### config.mk
export PLATFORM = ihp-sg13g2
export DESIGN_NAME = core_iaddr_mmu_flat
export DESIGN_NICKNAME = d
export VERILOG_FILES = /design/src/rtl/core_iaddr_mmu_if.sv /design/src/rtl/core_iaddr_mmu.sv /design/src/flat_wrapper.sv
export SDC_FILE = /design/constraint.sdc
export NUM_CORES = 1
export LEC_CHECK = 0
export BUFFER_PORTS_ARGS = -buffer_cell sg13g2_buf_4
export CAP_MARGIN = 25
export CORE_MARGIN = 35
export CORE_UTILIZATION = 35
export DETAILED_ROUTE_END_ITERATION = 12
export MAX_ROUTING_LAYER = Metal4
export PLACE_DENSITY = 0.61
export SYNTH_ARGS = -nofsm -noshare
export SYNTH_HDL_FRONTEND = slang
export SYNTH_SLANG_ARGS = --single-unit
### constraint.sdc
create_clock -name clk -period 2.2 [get_ports clk]
set_clock_uncertainty 0.2 [all_clocks]
set_input_delay 0.33 -clock clk [delete_from_list [all_inputs] [get_ports clk]]
set_output_delay 0.33 -clock clk [all_outputs]
set_load 0.01 [all_outputs]
### src/rtl/core_iaddr_mmu_if.sv
// core_iaddr_mmu_if: fetch-MMU to main-TLB lookup channel; the response is valid in the handshake cycle.
interface core_iaddr_mmu_if;
  logic        req_valid;
  logic [19:0] req_vppn;
  logic        req_ready;
  logic        resp_found;
  logic        resp_v;
  logic [1:0]  resp_plv;
  logic [1:0]  resp_mat;
  logic [19:0] resp_ppn;
  modport master (output req_valid, req_vppn, input req_ready, resp_found, resp_v, resp_plv, resp_mat, resp_ppn);
  modport slave (input req_valid, req_vppn, output req_ready, resp_found, resp_v, resp_plv, resp_mat, resp_ppn);
endinterface

### src/rtl/core_iaddr_mmu.sv
// core_iaddr_mmu: instruction-fetch address translation (DA, DMW, micro-TLB) with main-TLB refill.
module core_iaddr_mmu #(
  parameter int ENABLE_TLB   = 1,
  parameter int UTLB_ENTRIES = 4,
  parameter int NUM_DMW      = 2
) (
  input  logic                   clk,
  input  logic                   rst,
  input  logic                   valid_i,
  input  logic [31:0]            vaddr_i,
  input  logic                   stall_i,
  output logic                   ready_o,
  output logic                   valid_o,
  output logic [31:0]            paddr_o,
  output logic                   uncached_o,
  output logic                   excp_adef_o,
  output logic                   excp_tlbr_o,
  output logic                   excp_pif_o,
  output logic                   excp_ppi_o,
  input  logic                   crmd_da_i,
  input  logic [1:0]             crmd_datf_i,
  input  logic [1:0]             crmd_plv_i,
  input  logic [NUM_DMW-1:0]     dmw_plv0_i,
  input  logic [NUM_DMW-1:0]     dmw_plv3_i,
  input  logic [3*NUM_DMW-1:0]   dmw_vseg_i,
  input  logic [3*NUM_DMW-1:0]   dmw_pseg_i,
  input  logic [2*NUM_DMW-1:0]   dmw_mat_i,
  input  logic                   flush_i,
  core_iaddr_mmu_if.master       tlb
);
  localparam int PW = $clog2(UTLB_ENTRIES);
  localparam bit TLB_ON = (ENABLE_TLB != 0);
  typedef enum logic {IDLE, WAIT} state_t;
  state_t state_q, state_d;
  logic [UTLB_ENTRIES-1:0] e_val_q, e_pv_q;
  logic [19:0] e_vppn_q [UTLB_ENTRIES];
  logic [19:0] e_ppn_q [UTLB_ENTRIES];
  logic [1:0]  e_plv_q [UTLB_ENTRIES];
  logic [1:0]  e_mat_q [UTLB_ENTRIES];
  logic [PW-1:0] ptr_q, u_idx;
  logic pend_q, valid_q, unc_q, unc_d;
  logic [19:0] pend_vppn_q, req_vppn_q;
  logic [31:0] paddr_q, paddr_d;
  logic [3:0] excp_q, excp_d;
  logic dmw_hit, u_hit, mis, unmapped, use_p, miss, hs, upd;
  logic [2:0] dmw_pseg;
  logic [1:0] dmw_mat;
  always_comb begin
    dmw_hit = 1'b0;
    dmw_pseg = '0;
    dmw_mat = '0;
    for (int i = NUM_DMW - 1; i >= 0; i--)
      if (((dmw_plv0_i[i] && crmd_plv_i == 2'd0) || (dmw_plv3_i[i] && crmd_plv_i == 2'd3)) &&
          dmw_vseg_i[3*i+:3] == vaddr_i[31:29]) begin
        dmw_hit = 1'b1;
        dmw_pseg = dmw_pseg_i[3*i+:3];
        dmw_mat = dmw_mat_i[2*i+:2];
      end
    u_hit = 1'b0;
    u_idx = '0;
    for (int i = UTLB_ENTRIES - 1; i >= 0; i--)
      if (e_val_q[i] && e_vppn_q[i] == vaddr_i[31:12]) begin
        u_hit = 1'b1;
        u_idx = PW'(i);
      end
  end
  assign mis      = |vaddr_i[1:0];
  assign unmapped = !mis && !crmd_da_i && !dmw_hit && !u_hit;
  assign use_p    = unmapped && pend_q && pend_vppn_q == vaddr_i[31:12];
  assign miss     = unmapped && !use_p;
  assign ready_o  = !(valid_i && miss && TLB_ON);
  assign upd      = !stall_i && ready_o;
  assign hs       = state_q == WAIT && tlb.req_ready;
  assign tlb.req_valid = state_q == WAIT;
  assign tlb.req_vppn  = req_vppn_q;
  always_comb begin
    paddr_d = (!mis && !crmd_da_i && dmw_hit) ? {dmw_pseg, vaddr_i[28:0]} :
              (!mis && !crmd_da_i && u_hit) ? {e_ppn_q[u_idx], vaddr_i[11:0]} : vaddr_i;
    unc_d = mis ? 1'b0 : crmd_da_i ? crmd_datf_i != 2'd1 : dmw_hit ? dmw_mat != 2'd1 :
            u_hit ? e_mat_q[u_idx] != 2'd1 : 1'b0;
    // {adef, tlbr, pif, ppi}; the path select makes them mutually exclusive
    excp_d = {4{valid_i}} & {mis || (miss && !TLB_ON), use_p,
                             !mis && !crmd_da_i && !dmw_hit && u_hit && !e_pv_q[u_idx],
                             !mis && !crmd_da_i && !dmw_hit && u_hit && e_pv_q[u_idx] && crmd_plv_i > e_plv_q[u_idx]};
    state_d = flush_i ? IDLE :
              (state_q == IDLE && valid_i && miss && TLB_ON) ? WAIT :
              hs ? IDLE : state_q;
  end
  always_ff @(posedge clk) begin
    if (rst) state_q <= IDLE;
    else state_q <= state_d;
  end
  always_ff @(posedge clk) begin
    if (rst) begin
      valid_q <= 1'b0;
      paddr_q <= '0;
      unc_q <= 1'b0;
      excp_q <= '0;
      e_val_q <= '0;
      ptr_q <= '0;
      pend_q <= 1'b0;
    end else begin
      if (upd) begin
        valid_q <= valid_i;
        paddr_q <= paddr_d;
        unc_q <= unc_d;
        excp_q <= excp_d;
      end
      if (state_q == IDLE && state_d == WAIT) req_vppn_q <= vaddr_i[31:12];
      if (flush_i) begin
        e_val_q <= '0;
        pend_q <= 1'b0;
      end else begin
        if (hs && tlb.resp_found) begin
          e_val_q[ptr_q] <= 1'b1;
          e_pv_q[ptr_q] <= tlb.resp_v;
          e_vppn_q[ptr_q] <= req_vppn_q;
          e_ppn_q[ptr_q] <= tlb.resp_ppn;
          e_plv_q[ptr_q] <= tlb.resp_plv;
          e_mat_q[ptr_q] <= tlb.resp_mat;
          ptr_q <= ptr_q + 1'b1;
        end
        if (hs && !tlb.resp_found) begin
          pend_q <= 1'b1;
          pend_vppn_q <= req_vppn_q;
        end else if (upd && valid_i && use_p) pend_q <= 1'b0;
      end
    end
  end
  assign valid_o = valid_q;
  assign paddr_o = paddr_q;
  assign uncached_o = unc_q;
  assign {excp_adef_o, excp_tlbr_o, excp_pif_o, excp_ppi_o} = excp_q;
endmodule

### src/flat_wrapper.sv
// flat-port wrapper written by rule: the top's interface ports become plain ports
module core_iaddr_mmu_flat 
#(
  parameter int ENABLE_TLB   = 1,
  parameter int UTLB_ENTRIES = 4,
  parameter int NUM_DMW      = 2
)
  (clk, rst, valid_i, vaddr_i, stall_i, ready_o, valid_o, paddr_o, uncached_o, excp_adef_o, excp_tlbr_o, excp_pif_o, excp_ppi_o, crmd_da_i, crmd_datf_i, crmd_plv_i, dmw_plv0_i, dmw_plv3_i, dmw_vseg_i, dmw_pseg_i, dmw_mat_i, flush_i, tlb_req_valid, tlb_req_vppn, tlb_req_ready, tlb_resp_found, tlb_resp_v, tlb_resp_plv, tlb_resp_mat, tlb_resp_ppn);
  core_iaddr_mmu_if tlb_i ();
  input  logic clk;
  input  logic rst;
  input  logic valid_i;
  input  logic [31:0] vaddr_i;
  input  logic stall_i;
  output logic ready_o;
  output logic valid_o;
  output logic [31:0] paddr_o;
  output logic uncached_o;
  output logic excp_adef_o;
  output logic excp_tlbr_o;
  output logic excp_pif_o;
  output logic excp_ppi_o;
  input  logic crmd_da_i;
  input  logic [1:0] crmd_datf_i;
  input  logic [1:0] crmd_plv_i;
  input  logic [NUM_DMW-1:0] dmw_plv0_i;
  input  logic [NUM_DMW-1:0] dmw_plv3_i;
  input  logic [3*NUM_DMW-1:0] dmw_vseg_i;
  input  logic [3*NUM_DMW-1:0] dmw_pseg_i;
  input  logic [2*NUM_DMW-1:0] dmw_mat_i;
  input  logic flush_i;
  output wire logic [$bits(tlb_i.req_valid)-1:0] tlb_req_valid;
  output wire logic [$bits(tlb_i.req_vppn)-1:0] tlb_req_vppn;
  input wire logic [$bits(tlb_i.req_ready)-1:0] tlb_req_ready;
  input wire logic [$bits(tlb_i.resp_found)-1:0] tlb_resp_found;
  input wire logic [$bits(tlb_i.resp_v)-1:0] tlb_resp_v;
  input wire logic [$bits(tlb_i.resp_plv)-1:0] tlb_resp_plv;
  input wire logic [$bits(tlb_i.resp_mat)-1:0] tlb_resp_mat;
  input wire logic [$bits(tlb_i.resp_ppn)-1:0] tlb_resp_ppn;
  assign tlb_req_valid = tlb_i.req_valid;
  assign tlb_req_vppn = tlb_i.req_vppn;
  assign tlb_i.req_ready = tlb_req_ready;
  assign tlb_i.resp_found = tlb_resp_found;
  assign tlb_i.resp_v = tlb_resp_v;
  assign tlb_i.resp_plv = tlb_resp_plv;
  assign tlb_i.resp_mat = tlb_resp_mat;
  assign tlb_i.resp_ppn = tlb_resp_ppn;
  core_iaddr_mmu #(.ENABLE_TLB(ENABLE_TLB), .UTLB_ENTRIES(UTLB_ENTRIES), .NUM_DMW(NUM_DMW)) u_core (.clk(clk), .rst(rst), .valid_i(valid_i), .vaddr_i(vaddr_i), .stall_i(stall_i), .ready_o(ready_o), .valid_o(valid_o), .paddr_o(paddr_o), .uncached_o(uncached_o), .excp_adef_o(excp_adef_o), .excp_tlbr_o(excp_tlbr_o), .excp_pif_o(excp_pif_o), .excp_ppi_o(excp_ppi_o), .crmd_da_i(crmd_da_i), .crmd_datf_i(crmd_datf_i), .crmd_plv_i(crmd_plv_i), .dmw_plv0_i(dmw_plv0_i), .dmw_plv3_i(dmw_plv3_i), .dmw_vseg_i(dmw_vseg_i), .dmw_pseg_i(dmw_pseg_i), .dmw_mat_i(dmw_mat_i), .flush_i(flush_i), .tlb(tlb_i));
endmodule
## Yosys cells after proc, flatten, opt, wreduce, memory -nomap -nowiden

Memory sizes are Yosys's and may differ from the RTL's.
Index checks and enable logic that the tools add are counted.

| storage, ports and cells | value |
|---|---|
| flip-flop bits (word level) | 90 |
| ROM bits | 0 |
| output and inout bits | 60 |
| memories kept | 4 |
| logic and storage cells | 122 |
| memory bits (writable) | 176 |
| bits in latches | 0 |
| bits of input ports | 89 |

Memories:

| name | words | width | read ports | clocked after memory_dff | write ports | line | source |
|---|---|---|---|---|---|---|---|
| u_core.e_ppn_q | 4 | 20 | 1 | 0 | 1 | core_iaddr_mmu.sv:37 | `logic [19:0] e_ppn_q [UTLB_ENTRIES];` |
| u_core.e_vppn_q | 4 | 20 | 4 | 0 | 1 | core_iaddr_mmu.sv:36 | `logic [19:0] e_vppn_q [UTLB_ENTRIES];` |
| u_core.e_mat_q | 4 | 2 | 1 | 0 | 1 | core_iaddr_mmu.sv:39 | `logic [1:0] e_mat_q [UTLB_ENTRIES];` |
| u_core.e_plv_q | 4 | 2 | 1 | 0 | 1 | core_iaddr_mmu.sv:38 | `logic [1:0] e_plv_q [UTLB_ENTRIES];` |

| operators by class | value |
|---|---|
| reductions and logical operators | 52 |
| add/sub/neg operators | 1 |
| $lt $le $gt $ge | 4 |
| div/mod/pow operators | 0 |
| equality and inequality tests | 11 |
| muxes and demuxes | 34 |
| bitwise logic cells | 5 |
| shifts and indexed selects | 0 |
| multiply operators | 0 |

Operators by type and width:

| cell | number |
|---|---|
| equality test 20 bit | 5 |
| 2-to-1 mux 32 bit | 2 |
| logical AND 1 bit | 33 |
| 2-to-1 mux 1 bit | 21 |
| 2-to-1 mux 2 bit | 6 |
| logical NOT 1 bit | 9 |
| equality test 3 bit | 2 |
| < comparator 2 x 3 -> 1 bit (second input constant) | 2 |
| 2-to-1 mux 3 bit | 2 |
| inequality test 2 x 1 -> 1 bit (second input constant) | 3 |
| AND reduction 3 bit | 2 |
| AND 4 bit | 1 |
| bitwise mux 4 bit | 1 |
| bitwise OR 4 bit | 1 |
| AND reduction 2 bit | 2 |
| OR reduction 2 bit | 2 |
| inverter 1 bit | 3 |
| adder 2 x 1 -> 2 bit (second input constant) | 1 |
| binary-select mux 1 bit (select 2 bit) | 1 |
| demux 1 bit (select 2 bit) | 1 |
| equality test 2 bit (second input constant) | 1 |
| greater-or-equal comparator 2 x 1 -> 1 bit (second input constant) | 1 |
| > comparator 2 bit | 1 |
| logical NOT 2 bit | 1 |
| 2 further kinds | 3 |

## Depth between registers and ports, before layout

Gate-level depths: netlist of run 1.

| logic depth | value |
|---|---|
| word-level depth | 20 |
| gate-level depth with buffers | 14 |
| mapped depth without buffers | 10 |

## Worst setup path after synthesis of run 1

No wires, ideal clock.

| path | value |
|---|---|
| path type | in2reg |
| start point | in vaddr_i[18] |
| end point | reg u_core.excp_q[0] |
| buffers on the path | 3 |
| stages on the path | 13 |
| setup slack | 143 ps |
| library setup time | 136 ps |
| arrival | 1722 ps |
| data required time | 1864 ps |
| cells stage by stage | buf_8 xnor2_1 nand4_1 nor4_2 and4_2 a21o_2 nand2_2 buf_8 buf_16 mux2_1 a21oi_2 a21oi_2 nor4_2 |

| on the way | value |
|---|---|
| word-level cells in the longest chain between the ends | 15 |
| elaborated cells on any way between the ends | 34 |
| those cells by class | 1 x order compare; 5 x eq/ne; 10 x mux; 1 x bitwise; 16 x reduce/logical; 1 x memory |

Ends and longest elaborated chain:

| what | line | source |
|---|---|---|
| start: declaration | flat_wrapper.sv:13 | `input logic [31:0] vaddr_i;` |
| branches (longest 15 deep; another with memory (4 x 2 bit)) | n/a |  |
| end signal: assignment | core_iaddr_mmu.sv:107 | `excp_q <= excp_d;` |
| end: declaration | core_iaddr_mmu.sv:44 | `logic [3:0] excp_q, excp_d;` |

Several ways; the timed one is not identified. The select of a mux whose other input is x is not followed.
A chain may end at the register's enable or synchronous reset.

==> flow_results.org, run 1 <==
** Drt
- Number of nets still failing antenna checks after routing :: 0
- The routed design uses ~25000 um of Metal3 wire.
- The first detailed-routing pass ran for 4 iterations.
- Summed over all layers, the routed wires come to 54030 um.
- Post-route Metal2 wirelength :: 28560 um
- Routed wirelength normalized by instance count :: approximately 33 um
- The first routing iteration left roughly 340 violations.
- Vias per cell :: ~5.5
- Summed over all nets, wire length on Metal4 after detailed routing comes to a little under 700 um.
- DRC violation count after routing :: 0
- Detailed routing inserted a total of 8911 vias.

** Final layout
- The finished layout holds between 1500 and 2000 standard cells, fillers aside.
- Fraction of final layout cells with drive strength greater than 1 :: 20.30%
- After routing the design area is approximately 0.031 sq mm.
- Leading cell type in the layout, fill and taps excluded :: sg13g2_tiehi
- The repair_antennas step left the layout with diodes totalling 0.
- Number of nets in the finished design :: about 1700
- From synthesis to final layout, the design area changed by 33.57%.
- The filler cells instantiated in the layout total about 3600.
- Fin util :: a little under half
- The library cells used most frequently in the layout, excluding fill and tap cells, are sg13g2_tiehi, sg13g2_dfrbpq_1, sg13g2_mux2_1.

** Clock network
- Insertion delay to the later sink of the worst-skew pair :: 310 ps
- The clock drives around 270 sinks.
- Worst-case clock buffer depth :: 3
- TritonCTS built the clock tree.
- TritonCTS created between 40 and 50 clock buffers.
- Clock-pin slew of the registers on the worst-case setup and hold paths :: 30 ps
- In this run the number of H-tree levels came out at 3.
- CTS Root Cell :: sg13g2_buf_8

** Placement
- The placed instances occupy a cell area of between 0.02 and 0.03 sq mm.
- Input and output buffers added on the ports amount to about 150.
- DP Wirelength :: approximately 43000 um
- Post-placement setup slack :: -216.3 ps
- Including well taps, the total number of placed cells is about 1500.
- Routability-driven placement finished with a final weighted congestion of 0.6444.

** Synth
- Synthesis produced a netlist whose cell count is around 1000.
- Number of library cell types mapped by synthesis :: 37
- For this run, the number of Yosys warnings is 1.
- Avg Synthesized Cell Area :: 23.20 sq um
- In the synthesized netlist the dominant register cell turns out to be sg13g2_dfrbpq_1.
- Synthesis-stage register bit count :: about 270
- The synthesized netlist occupies a cell area of between 0.02 and 0.025 sq mm.
- Sequential area share after synthesis :: 55.51%

** Pwr
- The analysis attributes to cell leakage a power of around 2400 nW.
- Highest ir drop seen on vdd :: 8.585 mV
- In this run the power density over the cells is between 300 and 400 mW/mm^2.

** Timing
- Measured against its own limit, the worst slew margin works out to 87.77%.
- Final setup violation count :: 0
- Max-fanout violation count :: 0
- The max-slew violation count is 0.
- RSZ-0062 raised after global routing :: yes
- The number of hold violations in the final report was 0.
- Share of the clock period used by the worst path after layout :: 98.08%
- For the pin with the worst max-slew slack, the measured transition is slightly above 300 ps.
- Static timing analysis puts the maximum clock frequency at approximately 460 MHz.
- Clock period minus final worst setup slack :: ~2200 ps
- Post-route setup slack :: approximately 42 ps

** Worst setup path
- Reg2Reg Setup Slack :: around 42 ps
- Startpoint Class :: register
- The critical path is of the reg -> reg type.
- The worst setup path is captured at a register.
- Of all nets on the critical path, the largest fanout is 7.
- STA puts the critical path data required time at between 2000 and 2500 ps.
- STA puts the critical path data arrival time at between 2000 and 2500 ps.

** Die
- Standard-cell rows :: 67
- Vertical die dimension :: about 330 um
- Full die area :: around 0.11 sq mm
- The core region is roughly 0.066 sq mm.
- Measured along the x axis, the die boundary spans roughly 330 um.
- Ports placed on the boundary :: between 100 and 150
- The initial utilization of the core area, before any placement, comes to between 30% and 40%.
- Number of well taps :: 0

** Status
- The run finished with clean final reports.

** GRT
- Number of antenna violations at the first check in global routing :: 0
- Entering global routing, the biggest net connects 9 pins.
- The first global-routing pass estimated between 70000 and 80000 um of wire.
- Global routing finished with a remaining overflow of 0.
- Via count of the first global-routing pass :: ~9700
- In the global route stage, overall resource usage came out at under 10%.

** Job
- Max-cap violations :: 0

** Worst hold path
- Class of the tightest hold or removal check :: in -> reg
power breakdown:
part           switching [mW]  total [mW]  internal, mW
combinational           0.343       0.732         0.388
clock                    1.51        4.50          3.00
sequential              0.151        6.87          6.72
total                    2.00        12.1          10.1
cell type report:
type                    instances  area, sq um  share of cell area (%)
multi-input cells             644         9520                   30.36
tie cells                     266         1931                   6.156
repair buffers                386         4748                   15.14
clock buffers                  50         2072                   6.608
flip-flops and latches        266        13030                   41.56
inverters                       9        54.43                  0.1736
path summary, 6_finish.rpt:
| check | start | end | cells past startpoint |
|---|---|---|---|
| min | tlb_resp_ppn[5] | u_core.e_ppn_q[1][5]$_DFFE_PP_ | 2 |
| max reg2reg | u_core.e_vppn_q[2][2]$_DFFE_PP_ | u_core.excp_q[0]$_SDFFE_PP0P_ | 14 |
| min reg2reg | u_core.pend_q$_SDFFE_PP0P_ | u_core.pend_q$_SDFFE_PP0P_ | 2 |
| max | u_core.e_vppn_q[2][2]$_DFFE_PP_ | u_core.excp_q[0]$_SDFFE_PP0P_ | 14 |
what timing repair did:
action | 4_1_cts | 5_1_grt
hold buffers | 26 | 7
pin swaps | 6 | 40
setup endpoints to repair | 2 | 54
hold endpoints to repair | 38 | 9
setup buffers | 3 | 13
gates resized for setup | 11 | 58
per-layer routing:
layer   vias up  share of wire, %  GRT usage (%)
Metal2     4036                53          15.12
Metal3      118                46          10.88
Metal5        -                 0              -
Metal4        0               1.3              0
Metal1     4757                 -              -
stage by stage:
step | TNS, ps | power [mW] | hold WS, ps
floorplan | 0 | 7.195 | 72.26
global placement | -8255 | 7.598 | 87.19
detailed placement | -8382 | 7.606 | 90.04
CTS | -14.89 | 12.14 | 0.6330
global route | -1313 | 12.42 | 0.01732
finish | 0 | 12.11 | 30.85
critical path, cell delays in order (launching register included):
cell and delay (ps):
sg13g2_dfrbpq_1 190, sg13g2_xnor2_1 160, sg13g2_buf_1 120, sg13g2_nand4_1 120, sg13g2_nor4_2 160, sg13g2_buf_2 130
sg13g2_nand2_1 70, sg13g2_a21o_2 150, sg13g2_nand2_2 60, sg13g2_buf_4 110, sg13g2_buf_8 90, sg13g2_mux2_1 180
sg13g2_a21oi_2 90, sg13g2_a221oi_1 90, sg13g2_nor4_2 100
registers in the layout, indices dropped and copies added, names as in the netlist:
signal,count
u_core.e_mat_q,8
u_core.e_plv_q,8
u_core.e_ppn_q,80
u_core.e_pv_q,4
u_core.e_val_q,4
u_core.e_vppn_q,80
u_core.excp_q,4
u_core.paddr_o,32
u_core.pend_q,1
u_core.pend_vppn_q,20
u_core.ptr_q,2
u_core.tlb.req_valid,1
u_core.tlb.req_vppn,20
u_core.uncached_o,1
u_core.valid_o,1
synthesized netlist by cell type, drive strengths merged (4+ instances only):
library cell | n | area share [%]
o21ai | 27 | 1.0
nand4 | 28 | 1.3
nand2 | 41 | 1.3
nor4 | 24 | 1.3
xor2 | 36 | 2.2
nor3 | 6 | 0.23
a21oi | 60 | 2.4
a221oi | 4 | 0.25
dfrbpq | 266 | 56
mux2 | 226 | 17
inv | 9 | 0.21
and2 | 7 | 0.27
nor2b | 19 | 0.73
nand3b | 5 | 0.27
nor2 | 11 | 0.34
xnor2 | 75 | 4.6
nand3 | 18 | 0.70
buf | 92 | 4.9
nand2b | 16 | 0.62
mux4 | 20 | 3.2
a22oi | 4 | 0.18
a21o | 6 | 0.33
logic make-up (layout without fill, tap and decap cells):
family                    Yosys count  count (layout)  share of synthesized area, %
AOI/OAI and AO/OA                 101             101                         4.173
xor gates and xnor gates          111             111                         6.863
buffers and inverters             101             445                         5.070
DFF                               266             266                         55.51
muxes                             246             246                         20.71
other                               1             266                       0.03091
and+or+nand+nor                   186             186                         7.644
Power figures use the tool's default switching activity.
==> inputs of run 2 (changes only) <==
Settings changed: BUFFER_PORTS_ARGS -buffer_cell sg13g2_buf_4 to not set, DONT_BUFFER_PORTS set to 1, MAX_ROUTING_LAYER Metal4 to not set, PLACE_DENSITY 0.61 to not set.
==> run 2 against run 1 <==
Routed wire length rose by 0.96%. Register-to-register slack got worse by 20 ps. Highest routed layer is now Metal5. First-iteration DRC count rose by 7.4%. Worst setup slack got worse by 28 ps. Combinational power fell by 40%. Total power fell by 2.0%. Critical path type is now reg -> out. Sequential power rose by 0.7%. Sequential share of layout area rose by 3.0 points. Utilization fell by 3.2 points. Largest cell class unchanged. Clock power barely moved. Flip-flop and latch count did not move.
==> flow_results.org, run 2 (same netlist as run 1, synthesis figures left out) <==
** Final layout
- Compared with the post-synthesis result, the final layout area differs by 24.65%.
- Multi-input gate area in the final layout :: 0.009386 sq mm (-1.4%)
- The area occupied by registers was 0.01304 sq mm (about the same).
- The number of fillers in the final layout was 3733 (+3.5%).
- The proportion of layout cells with a drive suffix above 1 was 10.74% (-9.6 points).
- The top cell types in the final layout, fill and taps aside, are sg13g2_tiehi, sg13g2_dfrbpq_1, sg13g2_mux2_1.
- The library cell used most frequently in the layout, excluding fill and tap cells, is sg13g2_tiehi.
- Fin util :: 44.66% (-3.2 points)
- The net total in the final layout is 1518 (-11%).
- Non-Filler Instances :: 1441 (-11%)

** Worst setup path
- Reg2Reg Setup Slack :: 20 ps (-20 ps)
- Startpoint Class :: register
- The largest driver fanout on the critical path was 3 (-4).
- Capturing point of the worst reg2reg path :: u_core.paddr_o[19]$_SDFFE_PP0P_
- Number of cells on the worst reg-to-reg path :: 12 (-2)
- Data arrival time at the worst-slack endpoint :: 1660 ps (-470 ps)
- STA classifies the critical path endpoint as an output pin.
- Critical path required time :: 1670 ps (-500 ps)
- CP peak stage delay :: 220 ps (+30 ps)
- The setup path with the least slack is of type reg -> out.
- The slowest stage of the critical path is the sg13g2_nor4_2 cell.
- Worst r2r src :: u_core.e_vppn_q[3][17]$_DFFE_PP_
- Walking the worst path, the cells encountered are xnor2_1, buf_1, nand4_1, nor4_2, nand3_1, and4_2, and2_2, buf_8, inv_8.

** Timing
- Worst slew pin tran :: 418.8 ps (+112.1 ps)
- The shortest clock period the worst path allows after layout came to 2186 ps (+27.83 ps).
- Max Freq :: 457.6 MHz (-1.3%)
- The minimum setup slack in the final design was 14.47 ps (-27.83 ps).
- The number of setup violations in the final report came to 0 (unchanged).
- The part of the cycle the worst path needs came to 99.34% (+1.3 points).
- Worst slew margin relative to its limit :: 83.30% (-4.5 points)
- Final total negative setup slack :: 0 ps (unchanged)
- The max-slew violation count is 0 (unchanged).
- The max-fanout violation count is 0 (unchanged).
- Setup repair after global routing could not meet its margin everywhere.
- Final hold violation count :: 0 (unchanged)

** Placement
- The HPWL reported at the end of detailed placement is 41670 um (-3.5%).
- Gpl congestion :: 0.5271 (-18%)
- Count of input and output buffers :: 0 (-100%)
- Post-placement setup slack :: -147.5 ps (+68.83 ps)
- The cell count after placement came to 1304 (-14%).

** GRT
- The number of global-route vias before repair came to 9084 (-6.0%).
- The total global-route track usage was 6.479% (-2.4 points).
- The overflow left after global routing was 0 (unchanged).
- The pin count of the biggest net entering global routing came to 21 (+12).
- The number of antenna violations at the first check in global routing came to 1 (+1).
- The global-route wire length before repair is 77280 um (-0.59%).

** Worst hold path
- Cell depth of the worst hold path :: 2 (unchanged)
- The startpoint identified for the worst hold timing path is vaddr_i[24].
- Worst hold endpoint :: u_core.paddr_o[24]$_SDFFE_PP0P_
- Class of the tightest hold or removal check :: in -> reg

** Clock network
- Clock-pin slew of the registers on the worst-case setup and hold paths :: 30 ps (about the same)
- Insertion delay to the later sink of the worst-skew pair :: 320 ps (about the same)
- Number of buffers created by CTS :: 43 (unchanged)
- TritonCTS built the clock tree.
- The cell sitting at the root of the clock tree is a sg13g2_buf_8.
- The number of buffers on the longest clock path is 3 (unchanged).
- Sink count of the clock tree :: 266 (unchanged)
- The total number of H-tree levels is 3 (unchanged).

** Die
- The number of well-tap cells placed was 0 (unchanged).
- The horizontal die dimension came to 329.0 um (unchanged).
- The height of the die was 329.0 um (unchanged).
- The number of rows in the core area was 67 (unchanged).
- The number of top-level pins came to 149 (unchanged).
- Full die area :: 0.1082 sq mm (unchanged)
- Starting Density :: 35.83% (unchanged)
- Core region area :: 0.06552 sq mm (unchanged)

** Pwr
- Leakage component of the power :: 2468 nW (+3.8%)
- The worst ir drop on vdd was 12.83 mV (+49%).
- The design internal power came to 9.936 mW (-1.7%).
- Switching portion of total power :: 16.26% (-0.25 points)
- Clock group share of total power :: 38.0% (+0.8 points)
- The part of the power in combinational logic is 3.7% (-2.3 points).
- Switching component of the power :: 1.930 mW (-3.5%)
- P per Cell Area :: 405.6 mW/mm^2 (+5.0%)
- Sequential group share of total power :: 58.3% (+1.5 points)

** Job
- Max-cap violations :: 0 (unchanged)

** Drt
- Routed wirelength normalized by instance count :: 37.86 um (+14%)
- The total iterations of the first detailed-routing run came to 4 (unchanged).
- The wire length reported by the detailed router is 54560 um (+0.96%).
- The number of DRC violations after detailed routing was 0 (unchanged).
- The via-per-instance ratio was 5.883 (+7.0%).
- Number of nets still failing antenna checks after routing :: 0 (unchanged)
- The number of DRC markers after the initial detailed-route iteration is 364 (+7.4%).
- The via count of the routed design was 8478 (-4.9%).

** Status
- Outcome :: complete, no violations
run 2: critical path, delay by kind of cell, from the launching register on:
kind,cells,cell delay [ps]
simple gates,5,750
buf+inv,3,230
flops,1,190
xor+xnor,1,170
run 2: worst max-delay path by stage:
stage | from | endpoint | slack [ps] | depth (start not counted)
finish | u_core.e_vppn_q[3][17]$_DFFE_PP_ | ready_o | 10 | 9
global route | u_core.pend_vppn_q[12]$_DFFE_PP_ | ready_o | -80 | 10
CTS | u_core.pend_vppn_q[12]$_DFFE_PP_ | ready_o | 3 | 10
detailed placement | vaddr_i[15] | u_core.excp_q[0]$_SDFFE_PP0P_ | -150 | 12
global placement | vaddr_i[31] | u_core.excp_q[0]$_SDFFE_PP0P_ | -130 | 11
floorplan | vaddr_i[18] | u_core.excp_q[0]$_SDFFE_PP0P_ | 140 | 13
run 2: cell type report:
type,count,area share (%)
clock buffers,50,7.081
multi-input cells,644,32.07
inverters,9,0.2108
diodes,7,0.1302
flip-flops and latches,266,44.56
repair buffers,199,9.350
tie cells,266,6.597
run 2: power groups by stage:
stage                     clock network [mW]  logic [mW]  registers, mW
after floorplan                            0       0.363           6.83
after global placement                     0       0.311           6.99
after detailed placement                   0       0.316           6.99
after CTS                               4.55       0.420           6.94
after global routing                    4.72       0.483           6.95
final                                   4.51       0.438           6.92
run 2: per-stage QoR:
step,instance area (sq um),power (mW),hold WS (ps)
6_report,29260,11.87,23.57
5_1_grt,29220,12.15,25.71
4_1_cts,28810,11.91,8.382
3_5_place_dp,25640,7.307,91.10
3_3_place_gp,25640,7.301,88.71
2_1_floorplan,25400,7.195,72.26
run 2: what timing repair did:
action | in CTS | in global routing
endpoints found under the setup margin | 9 | 24
endpoints found under the hold margin | 156 | 0
setup buffers | 2 | 12
gates resized for setup | 7 | 42
pin swaps | 8 | 25
hold buffers | 63 | 0
run 2: metal layers:
layer	up-vias	routed length (um)	part of all wire, %	track usage (%)
Metal1	4385	-	-	-
Metal2	3950	27820	51	15.06
Metal3	137	25540	47	11.18
Metal4	6	1145	2.1	0.02338
Metal5	-	57	0.10	0
